==> config.mk <==
export PLATFORM = asap7
export DESIGN_NAME = pipe_seg_skid
export DESIGN_NICKNAME = d
export VERILOG_FILES = /design/src/rtl/pipe_pkg.sv /design/src/rtl/pipe_seg_slot.sv /design/src/rtl/pipe_seg_skid.sv
export SDC_FILE = /design/constraint.sdc
export NUM_CORES = 1
export LEC_CHECK = 0
export ABC_AREA = 1
export BUFFER_PORTS_ARGS = -buffer_cell BUFx2_ASAP7_75t_R
export CAP_MARGIN = 25
export CORE_UTILIZATION = 60
export CORNER = WC
export CTS_CLUSTER_SIZE = 10
export DETAILED_ROUTE_END_ITERATION = 7
export PLACE_DENSITY = 0.84
export SLEW_MARGIN = 20
export SYNTH_ARGS = -nofsm -noshare
export SYNTH_HDL_FRONTEND = slang
export SYNTH_SLANG_ARGS = --single-unit
==> constraint.sdc <==
# times in ps, capacitances in fF
create_clock -name clk -period 570 [get_ports clk]
set_input_delay 57 -clock clk [delete_from_list [all_inputs] [get_ports clk]]
set_output_delay 57 -clock clk [all_outputs]
set_load 1 [all_outputs]
==> src/rtl/pipe_pkg.sv <==
// Shared definitions for the pipeline stage boundaries.
// Holds the payload layouts and widths for each boundary, plus the occupancy type.
package pipe_pkg;

  typedef logic [1:0] occ_t;

  typedef struct packed {
    logic [31:0] pc;
    logic [31:0] inst;
  } if_id_t;

  typedef struct packed {
    logic [31:0] pc;
    logic [31:0] inst;
    logic [31:0] rs_val;
    logic [31:0] rt_val;
    logic [31:0] imm;
    logic [4:0]  alu_op;
    logic [4:0]  wreg;
    logic        regwen;
    logic        hi_we;
    logic        lo_we;
    logic        cp0_we;
    logic [4:0]  cp0_addr;
  } id_ex_t;

  typedef struct packed {
    logic [31:0] pc;
    logic [31:0] res;
    logic [31:0] hi;
    logic [31:0] lo;
    logic [4:0]  wreg;
    logic        regwen;
    logic        hi_we;
    logic        lo_we;
    logic        cp0_we;
    logic [4:0]  cp0_addr;
    logic        mem_rd;
    logic        mem_wr;
  } ex_mem_t;

  typedef struct packed {
    logic [31:0] pc;
    logic [31:0] res;
    logic [31:0] hi;
    logic [31:0] lo;
    logic [4:0]  wreg;
    logic        regwen;
    logic        hi_we;
    logic        lo_we;
  } mem_wb_t;

  localparam int IF_ID_W  = $bits(if_id_t);
  localparam int ID_EX_W  = $bits(id_ex_t);
  localparam int EX_MEM_W = $bits(ex_mem_t);
  localparam int MEM_WB_W = $bits(mem_wb_t);

endpackage

==> src/rtl/pipe_seg_slot.sv <==
// One storage slot of a pipeline segment: a valid bit plus a payload register.
// clr drops the valid bit, load captures a new entry, data_clr restores RST_DATA.
module pipe_seg_slot #(
  parameter int               WIDTH    = 128,
  parameter logic [WIDTH-1:0] RST_DATA = {WIDTH{1'b0}}
) (
  input  logic             clk,
  input  logic             reset,
  input  logic             load,
  input  logic             clr,
  input  logic             data_clr,
  input  logic [WIDTH-1:0] load_data,
  output logic             v,
  output logic [WIDTH-1:0] data
);

  logic             v_q, v_d;
  logic [WIDTH-1:0] data_q, data_d;

  // Next-state: clear wins over load; data restore is independent of the valid bit
  always_comb begin
    v_d    = v_q;
    data_d = data_q;
    if (clr) begin
      v_d = 1'b0;
    end else if (load) begin
      v_d    = 1'b1;
      data_d = load_data;
    end
    if (data_clr) begin
      data_d = RST_DATA;
    end
  end

  // Slot registers with synchronous reset
  always_ff @(posedge clk) begin
    if (reset) begin
      v_q    <= 1'b0;
      data_q <= RST_DATA;
    end else begin
      v_q    <= v_d;
      data_q <= data_d;
    end
  end

  assign v    = v_q;
  assign data = data_q;

endmodule

==> src/rtl/pipe_seg_skid.sv <==
// Pipeline segment register with valid/ready handshake, flush and a 2-entry skid.
// Main slot M drives the outputs; skid slot S catches one entry while M is stalled,
// so in_ready comes from a flop and never depends combinationally on out_ready.
// Optional build macro: PIPE_SEG_CLR_ON_FLUSH_EN -- flush also restores the data
// registers to RST_DATA (otherwise only the valid bits are cleared).
module pipe_seg_skid
  import pipe_pkg::*;
#(
  parameter int               WIDTH    = 128,
  parameter logic [WIDTH-1:0] RST_DATA = {WIDTH{1'b0}}
) (
  input  logic             clk,
  input  logic             reset,
  input  logic             in_valid,
  output logic             in_ready,
  input  logic [WIDTH-1:0] in_data,
  input  logic             flush,
  output logic             out_valid,
  input  logic             out_ready,
  output logic [WIDTH-1:0] out_data,
  output logic [1:0]       occupancy
);

  logic             m_v, s_v;
  logic [WIDTH-1:0] m_data, s_data;
  logic             m_load, m_clr, s_load, s_clr, data_clr;
  logic [WIDTH-1:0] m_load_data;
  logic             s_v_next;
  logic             in_ready_q, in_ready_d;
  logic             in_fire, out_fire;
  occ_t             occ;

  assign in_fire  = in_valid & in_ready_q;
  assign out_fire = m_v & out_ready;

  // Slot control: decide which slot loads or clears this cycle
  always_comb begin
    m_load      = 1'b0;
    m_clr       = 1'b0;
    s_load      = 1'b0;
    s_clr       = 1'b0;
    m_load_data = in_data;
    data_clr    = 1'b0;
    if (flush) begin
      // An out_fire this cycle is still consumed; nothing is re-presented
      m_clr = 1'b1;
      s_clr = 1'b1;
`ifdef PIPE_SEG_CLR_ON_FLUSH_EN
      data_clr = 1'b1;
`endif
    end else if (!m_v) begin
      m_load = in_fire;
    end else if (!s_v) begin
      if (out_fire) begin
        m_load = in_fire;
        m_clr  = !in_fire;
      end else begin
        s_load = in_fire;
      end
    end else if (out_fire) begin
      // Skid full means in_ready is low, so only the S->M shift can happen
      m_load      = 1'b1;
      m_load_data = s_data;
      s_clr       = 1'b1;
    end
  end

  // Predict the skid valid bit so in_ready can be registered alongside it
  always_comb begin
    s_v_next = s_v;
    if (s_clr) begin
      s_v_next = 1'b0;
    end else if (s_load) begin
      s_v_next = 1'b1;
    end
    in_ready_d = !s_v_next;
  end

  // Registered in_ready, mirroring !s_v
  always_ff @(posedge clk) begin
    if (reset) begin
      in_ready_q <= 1'b1;
    end else begin
      in_ready_q <= in_ready_d;
    end
  end

  pipe_seg_slot #(.WIDTH(WIDTH), .RST_DATA(RST_DATA)) u_slot_m (
    .clk       (clk),
    .reset     (reset),
    .load      (m_load),
    .clr       (m_clr),
    .data_clr  (data_clr),
    .load_data (m_load_data),
    .v         (m_v),
    .data      (m_data)
  );

  pipe_seg_slot #(.WIDTH(WIDTH), .RST_DATA(RST_DATA)) u_slot_s (
    .clk       (clk),
    .reset     (reset),
    .load      (s_load),
    .clr       (s_clr),
    .data_clr  (data_clr),
    .load_data (in_data),
    .v         (s_v),
    .data      (s_data)
  );

  // The skid slot may only hold an entry while the main slot is occupied
  always_ff @(posedge clk) begin
    if (!reset) begin
      assert (!(s_v && !m_v));
    end
  end

  assign occ       = {1'b0, m_v} + {1'b0, s_v};
  assign occupancy = occ;
  assign in_ready  = in_ready_q;
  assign out_valid = m_v;
  assign out_data  = m_data;

endmodule

Yosys cells after proc, flatten, opt, wreduce, memory -nomap -nowiden. Index checks and enable logic that the tools add are counted.

$add $sub $neg: 1. Mux-type cells: 22. Bitwise gates (word level): 4. Reductions and logical operators: 5.

Operator list (number): 128-bit 2-to-1 mux (4); 1-bit 2-to-1 mux (18); 2-bit AND reduction (2); 1-bit by 1-bit adder with 2-bit output (1); 1-bit bitwise AND (2); 1-bit zero test (2); 1-bit NOT (2); 2-bit OR reduction (1).

Register bits: 259. Output and inout bits: 132. Word-level logic and storage cells: 37.

Longest topological paths before layout. Gate-level depths: netlist of run 1.

Word-level depth: 8. Mapped depth: 9. Mapped depth without buffers: 6.

Hierarchy. From an unflattened synthesis of run 1, not the netlist that was laid out.

Cells, all modules: 1889. Area total of the unflattened synthesis: 257.424 um2.

Modules (own cells, without submodules): pipe_seg_slot (times used 2, cells each 719, area each 106.711 um2, sequential area each 37.616 um2); pipe_seg_skid (times used 1, cells each 451, area each 44.002 um2, sequential area each 0.292 um2).

Least setup slack after synthesis of run 1. OpenSTA, ideal clock, no wires.

Path type: reg-to-reg. From: register u_slot_s.v_q (netlist: u_slot_s.v). To: register u_slot_m.data_q[70] (netlist: u_slot_m.data[70]). Arrival time: 335.8 ps. Data required time: 540.7 ps. Path slack: 204.9 ps. Cell stages (with the launch flop): 9. Path buffers: 2. Clock period less this slack: 365.1 ps. Path through: DFFHQNx1 > NOR2x2 > INVx2 > BUFx3 > BUFx3 > OAI21x1 > NAND2x1 > NOR2x2 > NOR2x2.

Word-level cells in the longest chain between the ends: 5. Elaborated cells on any way between the ends: 11. Those cells by class: mux (9); bitwise (1); reduce/logical (1).

Ends and longest elaborated chain: start, declared (RTL line pipe_seg_slot.sv:17) `logic v_q, v_d;`; start signal, assigned (RTL line pipe_seg_slot.sv:41) `v_q <= v_d;`; 1-bit 2-to-1 mux (RTL line pipe_seg_skid.sv:53) `end else if (!s_v) begin`; 1-bit 2-to-1 mux (RTL line pipe_seg_skid.sv:51) `end else if (!m_v) begin`; 1-bit 2-to-1 mux (RTL line pipe_seg_skid.sv:44) `if (flush) begin`; 1-bit NOT (no source line); 2-bit AND reduction (no source line); end signal, assigned (RTL line pipe_seg_slot.sv:42) `data_q <= data_d;`; end, declared (RTL line pipe_seg_slot.sv:18) `logic [WIDTH-1:0] data_q, data_d;`.

Parallel ways exist; a longest one is shown, timed or not. A chain may end at the register's enable or synchronous reset.

Final worst setup path of run 1.
From: register u_slot_m.v_q (netlist: u_slot_m.v). To: register u_slot_m.data_q[98] (netlist: u_slot_m.data[98]).

Word-level cells in the longest chain between the ends: 7. Elaborated cells on any way between the ends: 16. Those cells by class: mux (13); bitwise (2); reduce/logical (1).

Ends and longest elaborated chain: start, declared (RTL line pipe_seg_slot.sv:17); start signal, assigned (RTL line pipe_seg_slot.sv:41); 1-bit bitwise AND (RTL line pipe_seg_skid.sv:34) `assign out_fire = m_v & out_ready;`; 1-bit 2-to-1 mux (RTL line pipe_seg_skid.sv:54) `if (out_fire) begin`; 1-bit 2-to-1 mux (RTL line pipe_seg_skid.sv:53); 1-bit 2-to-1 mux (RTL line pipe_seg_skid.sv:51); 1-bit 2-to-1 mux (RTL line pipe_seg_skid.sv:44); 1-bit NOT (no source line); 2-bit AND reduction (no source line).

Parallel ways exist; a longest one is shown, timed or not.

==> results_dict.tcl, run 1 <==
set metrics [dict create \
    outcome "completed" \
    drt_antenna_net_count 0 \
    dr_wl_m4_microns 506 \
    viasPerCell 6.655 \
    first_global_vias 17060 \
    ys_types 26 \
    synth_area_per_cell_sq_um 0.1414 \
    post-route-drc-count 0 \
    postRouteWirelength_mm 5.165 \
    floorplan.die_area_sq_um 519.2 \
    drv.max_cap_violation_count 0 \
    share_of_the_yosys_chip_area_belonging_to_registers_pct 29.13 \
    cp-start-kind "register" \
    layout_min_cycle_time_ps 494.5 \
    unrepaired_setup_endpoints_after_global_routing "false" \
    port_buffers 264 \
    finalHoldViolations 0 \
    critPathMaxFanout 23 \
    routedLengthm2_mm 1.737 \
    hold_slack_ps 11.99 \
    top_level_ports 265 \
    worst_ep_arrival_time_ps 612 \
    report.final.slew_viol_count 0 \
    grt_use_total_pct 12.07 \
    mapped_area_sq_um 259.3 \
    tritoncts_clock_tree "done" \
    cts_buffers 35 \
    final_area_sq_um 302.1 \
    final_cells 2567 \
    finalCritPeriodShare_pct 86.75 \
    dp.final_hpwl_mm 3.408 \
    net_total_in_the_final_layout 2524 \
    drtIter0Drc 184 \
    timing.max_slew.rel_slack_pct 40.20 \
    top_cell_type_s_share_of_synthesized_area_pct 29.13 \
    grt_start_max_net_pins 49 \
    global_route_wire_length_before_repair_mm 8.240 \
    vias 17080 \
    ctsResizeCount 0 \
    skew_ps 10.45 \
    worstSkewPairLatency_ps 141 \
    wl_m3_mm 2.727 \
    synthesis.instances 1834 \
    top_sig_layer "M5" \
    die_width_microns 22.79 \
    power.density_cell_area_nw_per_um2 3539 \
    insertedDiodeCount 0 \
    initial_core_util_pct 60.93 \
    area.growth.synth_to_final_pct 16.53 \
    worst_pin_slew_ps 191.4 \
    finalSetupViolCount 0 \
    global_route.overflow_total 0 \
    synthesis.yosys.warnings 1 \
    leakage_nw 3825 \
    core_area_sq_um 425.5 \
    rows 76 \
    fraction_of_layout_instances_using_a_drive_strength_above_1_pct 51.06 \
    cts_root_buffer "BUFx4_ASAP7_75t_R" \
    worst_setup_hold_path_clk_slew_ps 22 \
    finalPower_w 0.001069 \
    wire_per_inst_microns 2.012 \
    cts_max_level 2 \
    gp_routability_congestion 0.5518 \
    clock_sink_count 259 \
    layout.filler_cells 1665 \
    chipHeight_microns 22.79 \
    dr_pass1_iterations 4 \
    max-clock-path-buffers 3 \
    final.setup.tns_ps 0 \
    maxClockFrequency_mhz 2022 \
    power.ir.vdd_worst_mv 1.855 \
    post_dp_cell_area_sq_um 270.6 \
    critPathRequiredTime_ps 688 \
    worst-setup-path-type "register to register" \
    ys_ff_latch 259 \
    synth_area_leaders "DFFHQNx1_ASAP7_75t_R (29%), NOR2x2_ASAP7_75t_R (21%), OAI21x1_ASAP7_75t_R (17%)" \
    setup.worst_path.end_class "register" \
    synth_nets 1967 \
    numPlacedInstances 2194 \
    yosysTopAreaCell "DFFHQNx1_ASAP7_75t_R" \
    worst_hold_path_type "input pin to register" \
]
[report_power, final]
part           internal, W  total, W  switching, W
registers         0.000448  0.000456    0.00000650
logic             0.000102  0.000238      0.000133
clock network     0.000220  0.000375      0.000156
[placed cells by master (no fill, tap or decap)]
| master | instances |
|---|---|
| BUFx3_ASAP7_75t_R | 18 |
| INVx6_ASAP7_75t_R | 2 |
| BUFx2_ASAP7_75t_R | 620 |
| NAND2x1_ASAP7_75t_R | 130 |
| AND3x4_ASAP7_75t_R | 1 |
| BUFx4_ASAP7_75t_R | 5 |
| BUFx4f_ASAP7_75t_R | 9 |
| NAND2x2_ASAP7_75t_R | 4 |
| BUFx5_ASAP7_75t_R | 11 |
| AOI211x1_ASAP7_75t_R | 1 |
| AND3x1_ASAP7_75t_R | 1 |
| NOR2x1_ASAP7_75t_R | 17 |
| INVx8_ASAP7_75t_R | 1 |
| AND2x2_ASAP7_75t_R | 26 |
| DFFHQNx1_ASAP7_75t_R | 259 |
| NAND3x1_ASAP7_75t_R | 128 |
| AND2x4_ASAP7_75t_R | 102 |
| NOR2x2_ASAP7_75t_R | 370 |
| AOI21x1_ASAP7_75t_R | 1 |
| BUFx10_ASAP7_75t_R | 4 |
| INVx4_ASAP7_75t_R | 1 |
| OAI21x1_ASAP7_75t_R | 385 |
| XOR2x2_ASAP7_75t_R | 1 |
| INVx1_ASAP7_75t_R | 260 |
| BUFx6f_ASAP7_75t_R | 23 |
| INVx2_ASAP7_75t_R | 2 |
| BUFx8_ASAP7_75t_R | 32 |
| AO21x2_ASAP7_75t_R | 1 |
[cell type report]
cell class / count / area [sq um] / area share (%)
multi-input cells: 1168 / 150.8 / 49.92
flip-flops and latches: 259 / 75.52 / 25.00
repair buffers: 661 / 50.61 / 16.75
inverters: 266 / 11.96 / 3.957
clock buffers: 61 / 8.777 / 2.905
well taps: 152 / 4.432 / 1.467
[metrics by stage]
step	setup WS, ps	util, %
2_1_floorplan	204.9	-
4_1_cts	79.59	70.44
3_5_place_dp	77.55	63.59
5_1_grt	59.20	71.00
6_report	75.55	71.00
3_3_place_gp	87.65	63.59
[synthesized netlist by cell type]
| cell | n |
|---|---|
| AND2x2_ASAP7_75t_R | 26 |
| AND2x4_ASAP7_75t_R | 102 |
| AND3x1_ASAP7_75t_R | 1 |
| AND3x4_ASAP7_75t_R | 1 |
| AO21x2_ASAP7_75t_R | 1 |
| AOI211x1_ASAP7_75t_R | 1 |
| AOI21x1_ASAP7_75t_R | 1 |
| BUFx10_ASAP7_75t_R | 1 |
| BUFx12f_ASAP7_75t_R | 46 |
| BUFx2_ASAP7_75t_R | 21 |
| BUFx3_ASAP7_75t_R | 46 |
| BUFx4_ASAP7_75t_R | 2 |
| BUFx4f_ASAP7_75t_R | 5 |
| BUFx5_ASAP7_75t_R | 14 |
| BUFx6f_ASAP7_75t_R | 6 |
| DFFHQNx1_ASAP7_75t_R | 259 |
| INVx1_ASAP7_75t_R | 261 |
| INVx2_ASAP7_75t_R | 4 |
| INVx8_ASAP7_75t_R | 1 |
| NAND2x1_ASAP7_75t_R | 130 |
| NAND2x2_ASAP7_75t_R | 4 |
| NAND3x1_ASAP7_75t_R | 128 |
| NOR2x1_ASAP7_75t_R | 17 |
| NOR2x2_ASAP7_75t_R | 370 |
| OAI21x1_ASAP7_75t_R | 385 |
| XOR2x2_ASAP7_75t_R | 1 |
[per-layer routing]
metal  track usage [%]  vias up
M5               2.853        0
M7                   0        -
M2               25.88     9194
M3               26.32      922
M1                   -     6750
M6                   0        0
M4               3.360      217
[state kept, by name (all words and copies together) (netlist names)]
register	count
in_ready	1
u_slot_s.data	128
u_slot_m.v	1
u_slot_s.v	1
u_slot_m.data	128
[timing repair]
item,in CTS,in global routing
setup endpoints to repair,0,0
hold buffers,279,33
setup buffers,0,0
hold endpoints to repair,259,33
[final timing paths]
path	startpoint	to	slack (ps)	depth (start not counted)
hold reg to reg	u_slot_s.data[13]$_SDFFE_PP0P_	u_slot_s.data[13]$_SDFFE_PP0P_	103	2
setup / recovery	u_slot_m.v$_SDFFE_PP0P_	u_slot_m.data[98]$_SDFFE_PP0P_	76	7
setup reg to reg	u_slot_m.v$_SDFFE_PP0P_	u_slot_m.data[98]$_SDFFE_PP0P_	76	7
hold / removal	in_data[93]	u_slot_s.data[93]$_SDFFE_PP0P_	12	5
[kinds of logic (layout without fill, tap and decap cells)]
group                     after synthesis  in the layout  synth area share, %
AOI/OAI and AO/OA                     388            388                17.47
and+or+nand+nor                       779            779                40.64
DFF                                   259            259                29.13
buffers and inverters                 407            988                12.70
xor gates and xnor gates                1              1              0.06186
[worst max-delay path, stage by stage, from the launching register on]
cell and delay (ps):
DFFHQNx1_ASAP7_75t_R 135, INVx8_ASAP7_75t_R 29, NAND2x2_ASAP7_75t_R 19, AOI21x1_ASAP7_75t_R 38, BUFx2_ASAP7_75t_R 62, BUFx2_ASAP7_75t_R 113
OAI21x1_ASAP7_75t_R 47, NOR2x2_ASAP7_75t_R 21
Power figures use the tool's default switching activity.
==> run 2, diff against run 1 <==
--- a/config.mk
+++ b/config.mk
@@ -12,7 +12,7 @@
 export CORNER = WC
 export CTS_CLUSTER_SIZE = 10
 export DETAILED_ROUTE_END_ITERATION = 7
-export PLACE_DENSITY = 0.84
+export PLACE_DENSITY = 0.92
 export SLEW_MARGIN = 20
 export SYNTH_ARGS = -nofsm -noshare
 export SYNTH_HDL_FRONTEND = slang
==> run 2 against run 1 <==
Utilization shrank 0.76 points. Sequential power hardly changed. Fmax is 5.1% lower. Setup slack got worse by 27 ps. Critical path depth unchanged. First-iteration DRC count is 30% higher. Die area is the same. Hold slack got worse by 0.070 ps. Cell count fell by 1.3%. Wire length grew 7.6%. Non-clock buffer count shrank 28. Clock power fell by 5.3%. Critical endpoint is now u_slot_m.data[40]$_SDFFE_PP0P_. Highest routed layer unchanged.
==> results_dict.tcl, run 2 (synthesis gave the netlist of run 1 again) <==
set metrics [dict create \
    first_global_vias 17190 \
    dr_wl_m4_microns 581 \
    cts_root_buffer "BUFx4_ASAP7_75t_R" \
    vias 17470 \
    critical_path.most_common_cell "BUFx6f_ASAP7_75t_R" \
    post-route-drc-count 0 \
    routedLengthm2_mm 1.809 \
    finalCritPeriodShare_pct 91.40 \
    final.setup.tns_ps 0 \
    slowest_stage "DFFHQNx1_ASAP7_75t_R" \
    die_width_microns 22.79 \
    clock_sink_count 259 \
    maxClockFrequency_mhz 1919 \
    final_common_cell "BUFx2_ASAP7_75t_R" \
    critical_path.cell_chain "INVx8 > NAND2x2 > AOI21x1 > BUFx6f > BUFx6f > OAI21x1 > NOR2x2" \
    mostFrequentLayoutCells "BUFx2_ASAP7_75t_R (594), OAI21x1_ASAP7_75t_R (385), NOR2x2_ASAP7_75t_R (370), INVx1_ASAP7_75t_R (260), DFFHQNx1_ASAP7_75t_R (259)" \
    global_route_wire_length_before_repair_mm 8.703 \
    finalHoldViolations 0 \
    chipHeight_microns 22.79 \
    gp_routability_congestion 0.5648 \
    grt_start_max_net_pins 51 \
    drtIter0Drc 240 \
    max-clock-path-buffers 3 \
    timing.max_slew.rel_slack_pct 35.42 \
    drt_antenna_net_count 0 \
    rows 76 \
    power.clock.fraction_pct 33.9 \
    wl_m3_mm 2.975 \
    initial_core_util_pct 60.93 \
    dr_pass1_iterations 4 \
    utilization_pct 70.24 \
    ff2ff_setup_slack_ps 49 \
    setup.worst_path.end_class "register" \
    power.switching_fraction_pct 28.56 \
    int_power_w 0.0007456 \
    critPathMaxFanout 41 \
    critPathRequiredTime_ps 685 \
    worst_pin_slew_ps 206.7 \
    skew_ps 11.41 \
    power.density_cell_area_nw_per_um2 3509 \
    drv.max_cap_violation_count 0 \
    viasPerCell 6.897 \
    pwr-share-seq_pct 43.5 \
    postRouteWirelength_mm 5.559 \
    cp-start-kind "register" \
    layout.filler_cells 1474 \
    ctsResizeCount 0 \
    cts_max_level 2 \
    worst_setup_hold_path_clk_slew_ps 24 \
    tritoncts_clock_tree "done" \
    dp.final_hpwl_mm 3.479 \
    worst-setup-path-type "register to register" \
    grt_use_total_pct 12.90 \
    area.growth.synth_to_final_pct 15.28 \
    net_total_in_the_final_layout 2496 \
    port_buffers 264 \
    outcome "completed" \
    worstSkewPairLatency_ps 142 \
    layout_min_cycle_time_ps 521.0 \
    worst_ep_arrival_time_ps 636 \
    report.final.slew_viol_count 0 \
    fraction_of_layout_instances_using_a_drive_strength_above_1_pct 50.36 \
    worst_hold_path_type "input pin to register" \
    wire_per_inst_microns 2.195 \
    switching_power_total_w 0.0002996 \
    unrepaired_setup_endpoints_after_global_routing "false" \
    slowest_stage_delay_cp_ps 137 \
    finalSetupViolCount 0 \
    share_comb_of_total_power_pct 22.7 \
    global_route.overflow_total 0 \
    power.ir.vdd_worst_mv 2.277 \
    finalPower_w 0.001049 \
    post_dp_cell_area_sq_um 269.7 \
    cts_buffers 35 \
    leakage_nw 3765 \
    final_area_sq_um 298.9 \
    core_area_sq_um 425.5 \
    top_level_ports 265 \
    insertedDiodeCount 0 \
    floorplan.die_area_sq_um 519.2 \
]
## run 2: cell types whose count changed in the layout (fill, tap and decap cells not counted)
| cell | change |
|---|---|
| BUFx3_ASAP7_75t_R | +4 |
| BUFx4f_ASAP7_75t_R | -1 |
| BUFx10_ASAP7_75t_R | -3 |
| INVx5_ASAP7_75t_R | +1 |
| BUFx2_ASAP7_75t_R | -26 |
| BUFx5_ASAP7_75t_R | -9 |
## run 2: power groups by stage
stage | clock (W) | combinational (W) | sequential [W]
2_1_floorplan | 0 | 0.000168 | 0.000468
3_3_place_gp | 0 | 0.000204 | 0.000469
3_5_place_dp | 0 | 0.000208 | 0.000469
4_1_cts | 0.000355 | 0.000233 | 0.000456
5_1_grt | 0.000372 | 0.000248 | 0.000456
6_report | 0.000355 | 0.000238 | 0.000456
## run 2: worst max-delay path: cells and delay by family, from the launching register on
family          cells  cell delay (ps)
compound gates      2               94
simple gates        2               42
buf+inv             3              173
flops               1              137
## run 2: repair_timing
action | CTS | global route
hold buffers | 275 | 17
setup buffers | 0 | 0
endpoints found under the hold margin | 259 | 17
## run 2: metrics by stage
stage | setup slack (ps) | hold slack (ps) | cells
2_1_floorplan | 204.9 | 69.31 | 1834
3_3_place_gp | 93.75 | 102.6 | 2186
3_5_place_dp | 78.16 | 103.2 | 2186
4_1_cts | 78.27 | 0.5013 | 2516
5_1_grt | 52.06 | 0.07519 | 2533
6_report | 49.00 | 11.92 | 2533
## run 2: area by class of cell
class	instances	area (sq um)	area share (%)
clock buffers	54	7.829	2.620
clock inverters	1	0.1021	0.03415
inverters	266	11.96	4.000
multi-input cells	1168	150.8	50.46
flip-flops and latches	259	75.52	25.27
well taps	152	4.432	1.483
repair buffers	633	48.23	16.14
## run 2: layer usage
layer	up-vias	part of all wire [%]	GRT usage, %
M3	1149	54	28.53
M5	0	3.5	2.688
M2	9409	33	27.41
M4	225	10	3.661
M6	0	0	0
M1	6688	-	-
M7	-	0	0
## run 2: path summary, 6_finish.rpt
path | startpoint | to | cells after the start
setup / recovery | u_slot_m.v$_SDFFE_PP0P_ | u_slot_m.data[40]$_SDFFE_PP0P_ | 7
hold / removal | in_data[51] | u_slot_s.data[51]$_SDFFE_PP0P_ | 5
setup reg to reg | u_slot_m.v$_SDFFE_PP0P_ | u_slot_m.data[40]$_SDFFE_PP0P_ | 7
hold reg to reg | u_slot_s.data[8]$_SDFFE_PP0P_ | u_slot_s.data[8]$_SDFFE_PP0P_ | 2
